## src/rtl/spi_flash_arbiter_pkg.sv

```systemverilog
// Shared types and helpers for the SPI config-flash arbiter.
`timescale 1ns/1ps
package spi_arb_pkg;

  // Arbiter FSM encoding
  typedef enum logic [1:0] {
    IDLE_ESP  = 2'd0,
    GUARD_IN  = 2'd1,
    INT       = 2'd2,
    GUARD_OUT = 2'd3
  } arb_state_t;

  // Values reported on the owner output
  localparam logic [1:0] OWNER_ESP   = 2'b00;
  localparam logic [1:0] OWNER_GUARD = 2'b01;
  localparam logic [1:0] OWNER_INT   = 2'b10;

  // Width of a counter that must reach n-1 (at least one bit)
  function automatic int unsigned guard_cnt_w(input int unsigned n);
    return (n <= 2) ? 1 : $clog2(n);
  endfunction

endpackage

```

## src/rtl/spi_flash_arbiter_if.sv

```systemverilog
// Pin bundle between the arbiter, the ESP passthrough, the internal master and the flash.
`timescale 1ns/1ps
interface spi_flash_arbiter_if;
  // ESP32 passthrough side
  logic       esp_clk;
  logic       esp_mosi;
  logic       esp_cs_n;
  logic       esp_miso;
  // Internal SPI master side
  logic       int_req;
  logic       int_gnt;
  logic       int_clk;
  logic       int_cs_n;
  logic       int_mosi;
  logic       int_miso;
  logic       int_abort;
  // Flash pins
  logic       spiflash_clk;
  logic       spiflash_cs_n;
  logic       spiflash_mosi;
  logic       spiflash_miso;
  // Status / control
  logic [1:0] owner;
  logic       collision_clr;
  logic       esp_collision;

  // Arbiter view
  modport slave (
    input  esp_clk, esp_mosi, esp_cs_n,
    input  int_req, int_clk, int_cs_n, int_mosi,
    input  spiflash_miso, collision_clr,
    output esp_miso, int_gnt, int_miso, int_abort,
    output spiflash_clk, spiflash_cs_n, spiflash_mosi,
    output owner, esp_collision
  );

  // Environment view (ESP, internal master, flash model)
  modport master (
    output esp_clk, esp_mosi, esp_cs_n,
    output int_req, int_clk, int_cs_n, int_mosi,
    output spiflash_miso, collision_clr,
    input  esp_miso, int_gnt, int_miso, int_abort,
    input  spiflash_clk, spiflash_cs_n, spiflash_mosi,
    input  owner, esp_collision
  );
endinterface

```

## src/rtl/spi_flash_arbiter_sync.sv

```systemverilog
// Multi-flop synchronizer for a single asynchronous level (cdc_sync_ff).
`timescale 1ns/1ps
module cdc_sync_ff #(
  parameter int unsigned STAGES  = 2,
  parameter logic        RST_VAL = 1'b1
) (
  input  logic clk,
  input  logic rst,
  input  logic i_d,
  output logic o_q
);

  logic [STAGES-1:0] r_q;

  // Shift the async level through the flop chain
  always_ff @(posedge clk or posedge rst) begin
    if (rst) begin
      r_q <= {STAGES{RST_VAL}};
    end else begin
      r_q <= {r_q[STAGES-2:0], i_d};
    end
  end

  assign o_q = r_q[STAGES-1];

endmodule

```

## src/rtl/spi_flash_arbiter.sv

```systemverilog
// Arbitrates the SPI config flash between the ESP32 passthrough (default owner, zero
// latency) and the internal SPI master (guarded, collision-checked handover).
// Optional feature macro: SPI_ARB_INT_TIMEOUT_EN -- limits internal ownership to
// INT_MAX_CYCLES and pulses int_abort on a forced revoke.
`timescale 1ns/1ps
module spi_flash_arbiter
  import spi_arb_pkg::*;
#(
  parameter int unsigned CLOCK_MHZ      = 27,
  parameter int unsigned GUARD_CYCLES   = CLOCK_MHZ,
  parameter int unsigned SYNC_STAGES    = 2,
  parameter int unsigned INT_MAX_CYCLES = CLOCK_MHZ * 100000
) (
  input  logic            clk,
  input  logic            rst,
  spi_flash_arbiter_if.slave bus
);

  localparam int unsigned   CNT_W      = guard_cnt_w(GUARD_CYCLES);
  localparam logic [CNT_W-1:0] GUARD_LAST = CNT_W'(GUARD_CYCLES - 1);

  // Reject configurations the handover logic cannot honour
  if (SYNC_STAGES < 2 || GUARD_CYCLES == 0 || INT_MAX_CYCLES == 0) begin : g_bad_cfg
    $error("spi_flash_arbiter: illegal parameter combination");
  end

  arb_state_t       r_state;
  logic [CNT_W-1:0] r_cnt;
  logic             r_int_gnt;
  logic [1:0]       r_owner;
  logic             r_collision;
  logic             r_abort;

  logic w_esp_cs_s;
  logic w_esp_act;
  logic w_req_ok;
  logic w_timeout;
  logic w_col_set;

  // Bring ESP chip select into the clk domain
  cdc_sync_ff #(
    .STAGES  (SYNC_STAGES),
    .RST_VAL (1'b1)
  ) u_cs_sync (
    .clk (clk),
    .rst (rst),
    .i_d (bus.esp_cs_n),
    .o_q (w_esp_cs_s)
  );

  assign w_esp_act = ~w_esp_cs_s;

`ifdef SPI_ARB_INT_TIMEOUT_EN
  localparam int unsigned OWN_W = 32;

  logic [OWN_W-1:0] r_own_cnt;
  logic             r_req_blk;

  assign w_timeout = (r_state == INT) && (r_own_cnt == OWN_W'(INT_MAX_CYCLES - 1));
  assign w_req_ok  = bus.int_req && !r_req_blk;

  // Ownership timer; a revoke blocks re-arbitration until int_req has dropped once
  always_ff @(posedge clk or posedge rst) begin
    if (rst) begin
      r_own_cnt <= '0;
      r_req_blk <= 1'b0;
    end else begin
      r_own_cnt <= (r_state == INT) ? r_own_cnt + OWN_W'(1) : '0;
      if (w_timeout) begin
        r_req_blk <= 1'b1;
      end else if (!bus.int_req) begin
        r_req_blk <= 1'b0;
      end
    end
  end
`else
  assign w_timeout = 1'b0;
  assign w_req_ok  = bus.int_req;
`endif

  // ESP activity while it is locked out (INT, GUARD_OUT) is a collision
  assign w_col_set = w_esp_act && ((r_state == INT) || (r_state == GUARD_OUT));

  // Arbitration FSM with registered grant, owner, collision flag and abort pulse
  always_ff @(posedge clk or posedge rst) begin
    if (rst) begin
      r_state     <= IDLE_ESP;
      r_cnt       <= '0;
      r_int_gnt   <= 1'b0;
      r_owner     <= OWNER_ESP;
      r_collision <= 1'b0;
      r_abort     <= 1'b0;
    end else begin
      r_abort <= 1'b0;

      if (w_col_set) begin
        r_collision <= 1'b1;
      end else if (bus.collision_clr) begin
        r_collision <= 1'b0;
      end

      case (r_state)
        IDLE_ESP: begin
          r_cnt <= '0;
          if (w_req_ok && !w_esp_act) begin
            r_state <= GUARD_IN;
          end
        end

        GUARD_IN: begin
          if (w_esp_act) begin
            r_state <= IDLE_ESP;
            r_cnt   <= '0;
          end else if (r_cnt == GUARD_LAST) begin
            r_state   <= INT;
            r_cnt     <= '0;
            r_int_gnt <= 1'b1;
            r_owner   <= OWNER_INT;
          end else begin
            r_cnt <= r_cnt + CNT_W'(1);
          end
        end

        INT: begin
          r_cnt <= '0;
          if (!bus.int_req || w_timeout) begin
            r_state   <= GUARD_OUT;
            r_int_gnt <= 1'b0;
            r_owner   <= OWNER_GUARD;
            r_abort   <= bus.int_req && w_timeout;
          end
        end

        GUARD_OUT: begin
          if (r_cnt == GUARD_LAST) begin
            r_state <= IDLE_ESP;
            r_cnt   <= '0;
            r_owner <= OWNER_ESP;
          end else begin
            r_cnt <= r_cnt + CNT_W'(1);
          end
        end

        default: begin
          r_state   <= IDLE_ESP;
          r_cnt     <= '0;
          r_int_gnt <= 1'b0;
          r_owner   <= OWNER_ESP;
        end
      endcase
    end
  end

  logic w_flash_clk;
  logic w_flash_cs_n;
  logic w_flash_mosi;
  logic w_esp_miso;

  // Combinational pin mux steered only by the registered owner
  always_comb begin
    w_flash_clk  = bus.esp_clk;
    w_flash_cs_n = bus.esp_cs_n;
    w_flash_mosi = bus.esp_mosi;
    w_esp_miso   = bus.spiflash_miso;
    case (r_owner)
      OWNER_INT: begin
        w_flash_clk  = bus.int_clk;
        w_flash_cs_n = bus.int_cs_n;
        w_flash_mosi = bus.int_mosi;
        w_esp_miso   = 1'b1;
      end
      OWNER_GUARD: begin
        w_flash_clk  = 1'b0;
        w_flash_cs_n = 1'b1;
        w_flash_mosi = 1'b0;
        w_esp_miso   = 1'b1;
      end
      default: begin
        w_flash_clk  = bus.esp_clk;
        w_flash_cs_n = bus.esp_cs_n;
        w_flash_mosi = bus.esp_mosi;
        w_esp_miso   = bus.spiflash_miso;
      end
    endcase
  end

  assign bus.spiflash_clk  = w_flash_clk;
  assign bus.spiflash_cs_n = w_flash_cs_n;
  assign bus.spiflash_mosi = w_flash_mosi;
  assign bus.esp_miso      = w_esp_miso;
  assign bus.int_miso      = r_int_gnt ? bus.spiflash_miso : 1'b1;
  assign bus.int_gnt       = r_int_gnt;
  assign bus.owner         = r_owner;
  assign bus.esp_collision = r_collision;
  assign bus.int_abort     = r_abort;

endmodule

```

## src/flat_wrapper.sv

```systemverilog
// flat-port wrapper written by rule: the top's interface ports become plain ports
module spi_flash_arbiter_flat import spi_arb_pkg::*;
#(
  parameter int unsigned CLOCK_MHZ      = 27,
  parameter int unsigned GUARD_CYCLES   = CLOCK_MHZ,
  parameter int unsigned SYNC_STAGES    = 2,
  parameter int unsigned INT_MAX_CYCLES = CLOCK_MHZ * 100000
)
  (clk, rst, bus_esp_clk, bus_esp_mosi, bus_esp_cs_n, bus_int_req, bus_int_clk, bus_int_cs_n, bus_int_mosi, bus_spiflash_miso, bus_collision_clr, bus_esp_miso, bus_int_gnt, bus_int_miso, bus_int_abort, bus_spiflash_clk, bus_spiflash_cs_n, bus_spiflash_mosi, bus_owner, bus_esp_collision);
  spi_flash_arbiter_if bus_i ();
  input  logic clk;
  input  logic rst;
  input wire logic [$bits(bus_i.esp_clk)-1:0] bus_esp_clk;
  input wire logic [$bits(bus_i.esp_mosi)-1:0] bus_esp_mosi;
  input wire logic [$bits(bus_i.esp_cs_n)-1:0] bus_esp_cs_n;
  input wire logic [$bits(bus_i.int_req)-1:0] bus_int_req;
  input wire logic [$bits(bus_i.int_clk)-1:0] bus_int_clk;
  input wire logic [$bits(bus_i.int_cs_n)-1:0] bus_int_cs_n;
  input wire logic [$bits(bus_i.int_mosi)-1:0] bus_int_mosi;
  input wire logic [$bits(bus_i.spiflash_miso)-1:0] bus_spiflash_miso;
  input wire logic [$bits(bus_i.collision_clr)-1:0] bus_collision_clr;
  output wire logic [$bits(bus_i.esp_miso)-1:0] bus_esp_miso;
  output wire logic [$bits(bus_i.int_gnt)-1:0] bus_int_gnt;
  output wire logic [$bits(bus_i.int_miso)-1:0] bus_int_miso;
  output wire logic [$bits(bus_i.int_abort)-1:0] bus_int_abort;
  output wire logic [$bits(bus_i.spiflash_clk)-1:0] bus_spiflash_clk;
  output wire logic [$bits(bus_i.spiflash_cs_n)-1:0] bus_spiflash_cs_n;
  output wire logic [$bits(bus_i.spiflash_mosi)-1:0] bus_spiflash_mosi;
  output wire logic [$bits(bus_i.owner)-1:0] bus_owner;
  output wire logic [$bits(bus_i.esp_collision)-1:0] bus_esp_collision;
  assign bus_i.esp_clk = bus_esp_clk;
  assign bus_i.esp_mosi = bus_esp_mosi;
  assign bus_i.esp_cs_n = bus_esp_cs_n;
  assign bus_i.int_req = bus_int_req;
  assign bus_i.int_clk = bus_int_clk;
  assign bus_i.int_cs_n = bus_int_cs_n;
  assign bus_i.int_mosi = bus_int_mosi;
  assign bus_i.spiflash_miso = bus_spiflash_miso;
  assign bus_i.collision_clr = bus_collision_clr;
  assign bus_esp_miso = bus_i.esp_miso;
  assign bus_int_gnt = bus_i.int_gnt;
  assign bus_int_miso = bus_i.int_miso;
  assign bus_int_abort = bus_i.int_abort;
  assign bus_spiflash_clk = bus_i.spiflash_clk;
  assign bus_spiflash_cs_n = bus_i.spiflash_cs_n;
  assign bus_spiflash_mosi = bus_i.spiflash_mosi;
  assign bus_owner = bus_i.owner;
  assign bus_esp_collision = bus_i.esp_collision;
  spi_flash_arbiter #(.CLOCK_MHZ(CLOCK_MHZ), .GUARD_CYCLES(GUARD_CYCLES), .SYNC_STAGES(SYNC_STAGES), .INT_MAX_CYCLES(INT_MAX_CYCLES)) u_core (.clk(clk), .rst(rst), .bus(bus_i));
endmodule
```

## config.mk

```make
export PLATFORM = ihp-sg13g2
export DESIGN_NAME = spi_flash_arbiter_flat
export DESIGN_NICKNAME = d
export VERILOG_FILES = /design/src/rtl/spi_flash_arbiter_pkg.sv /design/src/rtl/spi_flash_arbiter_if.sv /design/src/rtl/spi_flash_arbiter_sync.sv /design/src/rtl/spi_flash_arbiter.sv /design/src/flat_wrapper.sv
export SDC_FILE = /design/constraint.sdc
export NUM_CORES = 1
export LEC_CHECK = 0
export ABC_AREA = 0
export BUFFER_PORTS_ARGS = -buffer_cell sg13g2_buf_4
export CAP_MARGIN = 5
export CORE_AREA = 18 18 81 84
export DETAILED_ROUTE_END_ITERATION = 8
export DIE_AREA = 0 0 99 102
export GPL_TIMING_DRIVEN = 0
export HOLD_SLACK_MARGIN = 0.15
export PLACE_DENSITY = 0.65
export SLEW_MARGIN = 10
export SYNTH_ARGS = -nofsm -noshare
export SYNTH_HDL_FRONTEND = slang
export SYNTH_SLANG_ARGS = --single-unit
```

## constraint.sdc

```tcl
create_clock -name clk -period 1.18 [get_ports clk]
set_clock_uncertainty 0.1 [all_clocks]
set_input_delay 0.118 -clock clk [delete_from_list [all_inputs] [get_ports clk]]
set_output_delay 0.118 -clock clk [all_outputs]
set_load 0.005 [all_outputs]
```

Yosys cells after proc, flatten, opt, wreduce, memory -nomap -nowiden
Cells that the tools add are included.
- register bits after elaboration: 13
- output and inout port bits: 10
- word-level logic and storage cells: 55
- add/subtract/negate cells: 1
- equal/unequal tests: 12
- muxes and demuxes: 23
- bitwise operators: 1
- reduce and logical (&&, ||, !) cells: 12
- operator list (operator ; count):
    5-bit one-hot mux with 3 select lines ; 1
    2-bit two-way mux ; 7
    5-bit two-way mux ; 2
    1-bit one-hot mux with 2 select lines ; 4
    2-bit one-hot mux with 4 select lines ; 1
    4-bit AND reduction ; 2
    1-bit two-way mux ; 7
    2-bit == test, second input constant ; 3
    2-bit inequality test, second input constant ; 3
    2-bit one-hot mux with 3 select lines ; 1
    5-bit by 1-bit adder with 5-bit output, second input constant ; 1
    5-bit == test, second input constant ; 1
    5-bit AND reduction ; 1
    2-bit by 1-bit == test with 1-bit output, second input constant ; 2
    2-bit by 1-bit inequality test with 1-bit output, second input constant ; 2
    2-bit nonzero test ; 2
    2-bit OR reduction ; 2
    3-bit by 2-bit inequality test with 1-bit output, second input constant ; 1
    3-bit nonzero test ; 1
    1-bit logical AND ; 2
    2-bit zero test ; 1
    1-bit logical OR ; 1
    1-bit inverter ; 1

Depth between registers and ports, before layout
Gate-level depths: netlist of the first run.
- depth in word-level cells: 4
- depth in mapped cells: 4

Modules after synthesis
A second synthesis of the first run with hierarchy kept.
- cells, all modules: 80
- area, all modules: 1255.6 sq um
- by module, submodules not included (module ; times used ; cells each ; area each (sq um)):
    spi_flash_arbiter ; 1 ; 75 ; 1135.8
    cdc_sync_ff ; 1 ; 5 ; 119.8

Worst setup path after synthesis of the first run
Ideal clock, no wire load.
- path type: register to register
- start: register u_core.r_cnt[0]
- end: register u_core.r_owner[1] (netlist: u_core.bus.owner[1])
- setup time: 0.138 ns
- data arrival time: 0.718 ns
- setup slack: 0.223 ns
- cell stages (with the launch flop): 5
- buffers on the path: 0
- clock period less this slack: 0.957 ns
- cells stage by stage: dfrbpq_1 nand2b_2 nor3_2 nand3b_1 a221oi_1
- word-level cells in the longest chain between the ends: 3
- RTL lines (item ; RTL line ; RTL):
    start: declaration ; spi_flash_arbiter.sv:28 ; logic [CNT_W-1:0] r_cnt;
    start signal: assignment ; spi_flash_arbiter.sv:120 ; r_cnt <= r_cnt + CNT_W'(1);
    start signal: assignment ; spi_flash_arbiter.sv:140 ; r_cnt <= r_cnt + CNT_W'(1);
    5-bit == test (*) ; spi_flash_arbiter.sv:114, spi_flash_arbiter.sv:135 ;
    2-bit by 1-bit inequality test with 1-bit output (no line) or 2-bit inequality test (tied branches) ; - ;
    5-bit AND reduction (no line) (*) ; - ;
    end signal: assignment ; spi_flash_arbiter.sv:118 ; r_owner <= OWNER_INT;
    end signal: assignment ; spi_flash_arbiter.sv:138 ; r_owner <= OWNER_ESP;
    end signal: assignment ; spi_flash_arbiter.sv:148 ; r_owner <= OWNER_ESP;
    end: declaration ; spi_flash_arbiter.sv:30 ; logic [1:0] r_owner;
Every way passes the cells marked *; elsewhere a longest branch is shown, timed or not.
A chain may end at the register's enable or synchronous reset.

Worst setup path in the final report of the first run
Same ends and word-level chain as after synthesis.

==> results of run 1 <==
## cell type report
| type | count | share of cell area, % |
|---|---|---|
| tie | 1 | 0.4381 |
| buffer | 2 | 0.9858 |
| clock inverter | 1 | 0.3286 |
| inverter | 9 | 3.067 |
| sequential | 13 | 38.44 |
| timing repair buffer | 27 | 22.34 |
| multi-input combinational | 57 | 32.75 |
| clock buffer | 3 | 1.643 |
## per-layer routing
layer	vias up	share of wire, %
Metal3	7	38
Metal2	264	60
Metal5	-	0
Metal1	339	-
Metal4	0	1.5
## sequential cells by signal, summed over array words and instances (netlist names)
| register | flops |
|---|---|
| u_core.r_state | 2 |
| u_core.bus.esp_collision | 1 |
| u_core.u_cs_sync.r_q | 2 |
| u_core.bus.int_gnt | 1 |
| u_core.bus.owner | 2 |
| u_core.r_cnt | 5 |
## placed cells by master, fill, tap and decap left out, types with 2 or more instances in the layout
master	synthesis	routed
and2_1	5	4
nand2b_1	4	4
dfrbpq_1	13	13
o21ai_1	11	11
nor2_1	8	8
a22oi_1	2	2
nor2b_1	2	2
a21oi_1	6	6
xor2_1	2	2
nand2_1	8	8
inv_1	9	9
buf_2	1	4
dlygate4sd3_1	0	4
buf_1	1	5
buf_4	0	19
## cells by family (layout without fill, tap and decap cells)
group | after synthesis | count (layout)
compound gates | 21 | 21
xor+xnor | 3 | 3
buf+inv | 11 | 42
flops | 13 | 13
other cells | 1 | 1
simple gates | 33 | 33
## per-stage QoR
| step | hold WS, ns | util (%) | std cells |
|---|---|---|---|
| floorplan | 0.08358 | - | 82 |
| global placement | 0.08761 | 38.05 | 101 |
| detailed placement | 0.08908 | 38.96 | 106 |
| CTS | 0.2274 | 41.40 | 114 |
| global route | 0.2432 | 41.31 | 113 |
| finish | 0.2256 | 41.31 | 113 |
## power breakdown
group | internal [mW] | switching (mW)
clock | 0.0536 | 0.0836
combinational | 0.0435 | 0.0272
sequential | 0.581 | 0.00355
total | 0.678 | 0.114
## path summary, 6_finish.rpt
path                                            end  slack [ns]  cells past startpoint
worst max-delay path            u_core.bus.owner[1]        0.11                      4
worst min-delay path              u_core.r_state[1]        0.23                      3
worst max register to register  u_core.bus.owner[1]        0.11                      4
worst min register to register   u_core.bus.int_gnt        0.23                      2
max in group asynchronous       u_core.bus.owner[0]        0.63                      3
min in group clk                 u_core.bus.int_gnt        0.23                      2
## worst max-delay path: stages (launching register included)
cell and delay, ns:
dfrbpq_1 0.23, nand2b_2 0.14, nor3_2 0.13, nand3b_1 0.15, a221oi_1 0.17
## what timing repair did
action	in CTS	in global routing
endpoints found under the hold margin	7	0
resized for setup	0	4
hold buffers	4	0
setup endpoints to repair	0	3
==> metrics.txt, run 1 <==
status complete, no violations; fraction of layout cells with a size suffix above 1 25.66%; DR pass1 iterations 4; Worst Hold Class input port to async pin; Mapped Avg Cell Area ~15 um2; Sequential Area 636.9 um2; largest family of logic cells by synthesized area simple AND/OR/NAND/NOR gates; Worst EP required 1.11 ns; Leak around 160 nW; first-pass GRT wire length between 3000 and 4000 um; GRT Metal4 Usage 0%; grt peak-use layer Metal2; All-Layer GR Usage roughly 3.3%; Synth cell types 23; mux cell area share after synthesis 0%; Site Rows 17; Metal2 Wirelength ~1300 um; FF+latch count, synth 13; antenna violations before repair 0; Post-Syn Area between 0.001 and 0.0015 mm2; final setup TNS 0 ns; xor/xnor share of the synthesized area around 3.5%; max-cap check violation count 0; I/O pin cnt 21; worst-path fanout max 6; Syn. warnings 1; most used standard cell by instance count after synthesis dfrbpq_1; vias in the first global route 639; power density over cell area between 400 and 500 mW/mm2; worst reg2reg startpoint u_core.r_cnt[0]; # diodes 0; final setup vio count 0; worst skew pair latency ~0.17 ns; Metal3 WL post-DR around 810 um; largest net degree at the start of global routing 9; Setup crit start u_core.r_cnt[0]; die span in x slightly below 100 um; Critical Path AT 1.00 ns; footprint of the multi-input gates around 540 um2; Via Count 610; GR Metal2 Demand/Resource a little under a tenth; fraction of the mapped netlist area in simple logic gates between 20% and 30%; maximum clock path buffer count 2; CTS Sinks 13; DR DRC count 0; CTS root buf buf_2; Worst-path clk slew about 0.070 ns; predominant post-synthesis flop cell dfrbpq_1; post-route cell area about 0.0017 mm2; final hold vios 0; top area cells in the synthesized netlist dfrbpq_1 51%, o21ai_1 8.0%, nand2_1 4.6%; Critical Setup Path Class register to register; Power Total between 0.7 and 0.8 mW; GR Util Metal3 around 4.5%; fillcell total between 200 and 300; fin crit period 1.066 ns; GPL Wtd Cong around 0.48; CTS tree built; Post-Route WL 2134 um; setup bufs post-CTS 0; total global routing overflow 0; CP Launch Type register; Well Taps 0; WL/cell about 19 um; PnR worst setup slack 0.1140 ns; CTS Buf Count 3; Yosys top cell area share between 50 and 60%; sequential fraction of the synthesis area 50.95%; initial cell density of the core 31.18%; top cells by count, synth 13 x dfrbpq_1, 11 x o21ai_1, 9 x inv_1, 8 x nand2_1, 8 x nor2_1; Vias/cell approximately 5.4; fmax between 900 and 1000 MHz; die area 0.01010 mm2; critical path capture point type register; Worst Tran Pin Value between 0.2 and 0.25 ns; H-tree depth 1; Compound-Gate Fraction of Synth Area between 15 and 20%; Cell Area, Placed about 0.0016 mm2; Synth Instances a little over 80; ANT nets after route 0; Die Y roughly 100 um; DRT iter0 DRCs 40; Layout area overhead 32.51%; post-DP HPWL 1769 um; dpl ws 0.1489 ns; Metal4 wire len ~31 um; IO Port Bufs 19; max-fanout violation count 0; worst vdd ir between 2000 and 2500 uV; Tcrit/Tclk final between 90% and 100%; Net Count, Synth a little over 90; Slew headroom between 90% and 100%; Final Max Tran Viols 0; Core Box Area roughly 0.004 mm2; RSZ-0062 raised after global routing false; post-synth top area cell dfrbpq_1; number of nets in the layout 125
Power figures use the tool's default switching activity.
==> run 2, diff against run 1 <==
--- a/config.mk
+++ b/config.mk
@@ -14,6 +14,7 @@
 export GPL_TIMING_DRIVEN = 0
 export HOLD_SLACK_MARGIN = 0.15
 export PLACE_DENSITY = 0.65
+export REMOVE_ABC_BUFFERS = 1
 export SLEW_MARGIN = 10
 export SYNTH_ARGS = -nofsm -noshare
 export SYNTH_HDL_FRONTEND = slang
==> metrics.txt, run 2 (synthesis gave the netlist of run 1 again) <==
status complete, no violations (unchanged); commonest non-fill, non-tap cell in the layout buf_4 (unchanged); Post-Route WL 2217 um (was 2134 um); Metal2 Wirelength 1339 um (was 1289 um); Worst-path clk slew 0.08 ns (was 0.07 ns); final setup vio count 0 (unchanged); maximum clock path buffer count 2 (unchanged); H-tree depth 1 (unchanged); Biggest register u_core.r_cnt (unchanged); ANT nets after route 0 (unchanged); max-cap check violation count 0 (unchanged); Worst Hold Class input port to async pin (unchanged); Well Taps 0 (unchanged); worst vdd ir 1810 uV (was 2118 uV); antenna violations before repair 0 (unchanged); fraction of layout cells with a size suffix above 1 25.00% (was 25.66%); vias in the first global route 634 (was 639); critical path cell sequence nand2b_2 > nor3_2 > nand3b_1 > buf_1 > o21ai_1 (was nand2b_2 > nor3_2 > nand3b_1 > a221oi_1); Sw Ratio 15.33% (was 14.43%); initial cell density of the core 31.18% (unchanged); CTS Sinks 13 (unchanged); largest net degree at the start of global routing 9 (unchanged); Die Y 102 um (unchanged); Critical Path AT 1.02 ns (was 1.00 ns); CTS Buf Count 3 (unchanged); Reg power frac 73.2% (was 73.8%); total global routing overflow 0 (unchanged); die area 0.01010 mm2 (unchanged); RSZ-0062 raised after global routing false (unchanged); max reg flops 5 (unchanged); die span in x 99 um (unchanged); GPL Wtd Cong 0.4893 (was 0.4842); Via Count 597 (was 610); I/O pin cnt 21 (unchanged); fin crit period 1.066 ns (about the same); Leak 156.7 nW (was 157.3 nW); Worst Tran Pin Value 0.2411 ns (was 0.2359 ns); Tcrit/Tclk final 90.34% (about the same); # diodes 0 (unchanged); PnR worst setup slack 0.1139 ns (was 0.1140 ns); Metal3 WL post-DR 831 um (was 813 um); Slew headroom 90.39% (was 90.59%); final hold vios 0 (unchanged); CP Launch Type register (unchanged); Final Max Tran Viols 0 (unchanged); Vias/cell 5.330 (was 5.398); clock share of power 18.3% (was 17.3%); worst skew pair latency 0.18 ns (was 0.17 ns); post-DP HPWL 1787 um (was 1769 um); CTS root buf buf_2 (unchanged); P_sw 0.1224 mW (was 0.1144 mW); worst-path fanout max 6 (unchanged); Core Box Area 0.004010 mm2 (unchanged); CTS tree built (unchanged); fmax 938.0 MHz (was 938.1 MHz); DR DRC count 0 (unchanged); Worst EP required 1.13 ns (was 1.11 ns); Site Rows 17 (unchanged); largest stage delay on the critical path 0.24 ns (was 0.23 ns); Metal4 wire len 47 um (was 31 um); number of nets in the layout 124 (was 125); critical path capture point type register (unchanged); Critical Setup Path Class register to register (unchanged); max-fanout violation count 0 (unchanged); IO Port Bufs 19 (unchanged); power density over cell area 484.6 mW/mm2 (was 478.4 mW/mm2); P_int 0.6758 mW (was 0.6780 mW); DR pass1 iterations 4 (unchanged); CP max-delay cell dfrbpq_1 (unchanged); WL/cell 19.79 um (was 18.88 um); most frequent cells in the layout 19 x buf_4, 13 x dfrbpq_1, 11 x o21ai_1 (unchanged); dpl ws 0.1107 ns (was 0.1489 ns); DRT iter0 DRCs 51 (was 40); Layout area overhead 31.79% (was 32.51%); final setup TNS 0 ns (unchanged); first-pass GRT wire length 3801 um (was 3650 um); All-Layer GR Usage 3.452% (was 3.254%); Combinational Power Share 8.6% (was 8.9%)
==> run 2: per-layer routing <==
layer	vias to the layer above	part of all wire, %	track usage, %
Metal1	334	-	-
Metal3	5	37	4.496
Metal4	0	2.1	0
Metal2	258	60	9.873
Metal5	-	0	0
==> run 2: timing repair <==
action | 4_1_cts | 5_1_grt
endpoints found under the hold margin | 7 | 0
setup endpoints to repair | 0 | 5
hold buffers | 4 | 0
resized for setup | 0 | 4
setup buffers | 0 | 1
==> run 2: cell type report <==
cell class              instances  area (um2)
fillers                       255        2362
flip-flops and latches         13       636.9
multi-input cells              57       542.5
repair buffers                 28       377.4
inverters                       9       50.80
clock buffers                   3       27.22
tie cells                       1       7.258
clock inverters                 1       5.443
==> run 2: metrics by stage <==
stage,power [mW],area [um2],hold WS (ns),instances,utilization [%]
after floorplan,0.6208,1234,0.08358,80,-
after global routing,0.8292,1647,0.2141,112,41.09
final,0.7983,1647,0.2149,112,41.09
after CTS,0.8069,1644,0.2094,112,41.00
after detailed placement,0.6582,1546,0.08422,104,38.55
after global placement,0.6551,1510,0.08842,99,37.65
==> run 2: worst max-delay path, delay by kind of cell, from the launching register on <==
kind / cells / cell delay, ns
buffers and inverters: 1 / 0.11
and+or+nand+nor: 3 / 0.41
AOI/OAI and AO/OA: 1 / 0.07
DFF: 1 / 0.24
==> run 2: power groups by stage <==
stage | logic [mW] | registers [mW] | clock network, mW
CTS | 0.0704 | 0.583 | 0.153
floorplan | 0.0239 | 0.597 | 0
detailed placement | 0.0620 | 0.596 | 0
global route | 0.0752 | 0.582 | 0.172
global placement | 0.0564 | 0.599 | 0
finish | 0.0684 | 0.584 | 0.146
==> run 2: path summary, 6_finish.rpt <==
| path | start | to | slack (ns) | cells past startpoint |
|---|---|---|---|---|
| max | u_core.r_cnt[0] | u_core.r_state[1] | 0.11 | 5 |
| min | rst | u_core.u_cs_sync.r_q[1] | 0.21 | 3 |
| max reg2reg | u_core.r_cnt[0] | u_core.r_state[1] | 0.11 | 5 |
| min reg2reg | u_core.bus.esp_collision | u_core.bus.esp_collision | 0.21 | 2 |
| max in group asynchronous | rst | u_core.bus.int_gnt | 0.64 | 3 |
| min in group clk | u_core.bus.esp_collision | u_core.bus.esp_collision | 0.22 | 2 |
==> run 3, diff against run 2 <==
==> constraint.sdc (replaced) <==
create_clock -name clk -period 1.18 [get_ports clk]
set_clock_uncertainty 0.1 [all_clocks]
set_input_delay 0.059 -clock clk [delete_from_list [all_inputs] [get_ports clk]]
set_output_delay 0.059 -clock clk [all_outputs]
set_load 0.005 [all_outputs]
==> metrics.txt, run 3 (synthesis gave the netlist of run 1 again) <==
Final Max Tran Viols 0 (unchanged); final setup vio count 0 (unchanged); # diodes 0 (unchanged); Slew headroom 90.39% (unchanged); Well Taps 0 (unchanged); Worst Tran Pin Value 0.2411 ns (unchanged); max reg flops 5 (unchanged); fin crit period 1.066 ns (about the same); H-tree depth 1 (unchanged); CP Launch Type register (unchanged); vias in the first global route 634 (unchanged); DR DRC count 0 (unchanged); die area 0.01010 mm2 (unchanged); max-cap check violation count 0 (unchanged); worst vdd ir 1810 uV (unchanged); I/O pin cnt 21 (unchanged); final setup TNS 0 ns (unchanged); Core Box Area 0.004010 mm2 (unchanged); Metal3 WL post-DR 826 um (was 831 um); IO Port Bufs 19 (unchanged); total global routing overflow 0 (unchanged); Tcrit/Tclk final 90.35% (was 90.34%); Biggest register u_core.r_cnt (unchanged); Post-Route WL 2216 um (was 2217 um); Worst-path clk slew 0.08 ns (about the same); Site Rows 17 (unchanged); dpl cells 104 (unchanged); CTS Sinks 13 (unchanged); CTS Buf Count 3 (unchanged); status complete, no violations (unchanged); fillcell total 254 (was 255); critical path cell sequence nand2b_2 > nor3_2 > nand3b_1 > buf_1 > o21ai_1 (unchanged); footprint of the multi-input gates 540.7 um2 (was 542.5 um2); Worst Hold Class input port to async pin (unchanged); worst-path fanout max 6 (unchanged); crit-path leading delay family simple AND/OR/NAND/NOR gates (unchanged); Critical Path AT 1.02 ns (about the same); GPL Wtd Cong 0.4893 (unchanged); antenna violations before repair 0 (unchanged); Layout area overhead 32.22% (was 31.79%); Die Y 102 um (unchanged); Metal2 Wirelength 1342 um (was 1339 um); fraction of layout cells with a size suffix above 1 23.89% (was 25.00%); CP max-delay cell dfrbpq_1 (unchanged); Sequential Area 636.9 um2 (unchanged); Power Total 0.7998 mW (was 0.7983 mW); final hold vios 0 (unchanged); DRT iter0 DRCs 52 (was 51); CTS tree built (unchanged); CTS root buf buf_2 (unchanged); Metal4 wire len 47 um (unchanged); max-fanout violation count 0 (unchanged); commonest non-fill, non-tap cell in the layout buf_4 (unchanged); WL/cell 19.61 um (was 19.79 um); fmax 938.0 MHz (about the same); Critical Setup Path Class register to register (unchanged); power density over cell area 483.9 mW/mm2 (was 484.6 mW/mm2); post-DP HPWL 1787 um (unchanged); critical path capture point type register (unchanged); first-pass GRT wire length 3801 um (unchanged); Layout Cells excl Fill 113 (was 112); DR pass1 iterations 4 (unchanged); Leak 156.8 nW (was 156.7 nW); CP bufs+invs 1 (unchanged); most frequent cells in the layout 19 x buf_4, 13 x dfrbpq_1, 11 x o21ai_1 (unchanged); largest stage delay on the critical path 0.24 ns (about the same); Via Count 600 (was 597); number of nets in the layout 125 (was 124); initial cell density of the core 31.18% (unchanged); Worst EP required 1.13 ns (about the same); top routing layer used Metal4 (unchanged); All-Layer GR Usage 3.452% (unchanged); die span in x 99 um (unchanged); maximum clock path buffer count 2 (unchanged); Vias/cell 5.310 (was 5.330); flop2flop setup slack 0.11 ns (about the same); RSZ-0062 raised after global routing false (unchanged); largest net degree at the start of global routing 9 (unchanged); worst skew pair latency 0.18 ns (about the same); ANT nets after route 0 (unchanged)
[run 3: changes by cell type in the layout (fill, tap and decap cells not counted)]
cell	previous run	this run
and2_1	4	5
and2_2	1	0
buf_2	3	4
inv_1	9	10
inv_2	1	0
[run 3: worst register-to-register path, stage delays in order (launching register included)]
cell	delay, ns
dfrbpq_1	0.24
nand2b_2	0.14
nor3_2	0.14
nand3b_1	0.13
buf_1	0.11
o21ai_1	0.07
[run 3: power by group]
part | internal [mW] | total (mW) | switching, mW
Clock | 0.0538 | 0.146 | 0.0920
Sequential | 0.580 | 0.584 | 0.00391
Combinational | 0.0433 | 0.0699 | 0.0266
[run 3: cell type report]
cell class	count	share of cell area [%]
clock buffers	3	1.647
clock inverters	1	0.3293
inverters	9	2.964
multi-input cells	57	32.71
flip-flops and latches	13	38.53
tie cells	1	0.4391
repair buffers	29	23.38
[run 3: timing repair]
item / in CTS / in global routing
endpoints found under the hold margin: 7 / 0
hold buffers: 4 / 0
setup buffers: 0 / 1
resized for setup: 0 / 1
setup endpoints to repair: 0 / 4
[run 3: path summary, 6_finish.rpt]
check,start,endpoint,cells after the start
worst min-delay path,rst,u_core.u_cs_sync.r_q[1],3
worst min register to register,u_core.bus.esp_collision,u_core.bus.esp_collision,2
max in group asynchronous,rst,u_core.bus.int_gnt,3
min in group clk,u_core.bus.esp_collision,u_core.bus.esp_collision,2
worst max-delay path,u_core.r_cnt[0],u_core.r_state[1],5
worst max register to register,u_core.r_cnt[0],u_core.r_state[1],5
[run 3: through the flow]
step                      cell area, um2  hold WS [ns]  worst slack (ns)  util [%]
after floorplan                     1234       0.02827            0.2232         -
after global placement              1510       0.08842            0.1354     37.65
final                               1653        0.1559            0.1139     41.22
after detailed placement            1546       0.08422            0.1107     38.55
after CTS                           1644        0.1504           0.07187     41.00
after global routing                1653        0.1551           0.01490     41.22
[run 3: per-layer routing]
metal | vias up | GRT usage (%)
Metal5 | - | 0
Metal4 | 0 | 0
Metal3 | 5 | 4.496
Metal2 | 259 | 9.873
Metal1 | 336 | -
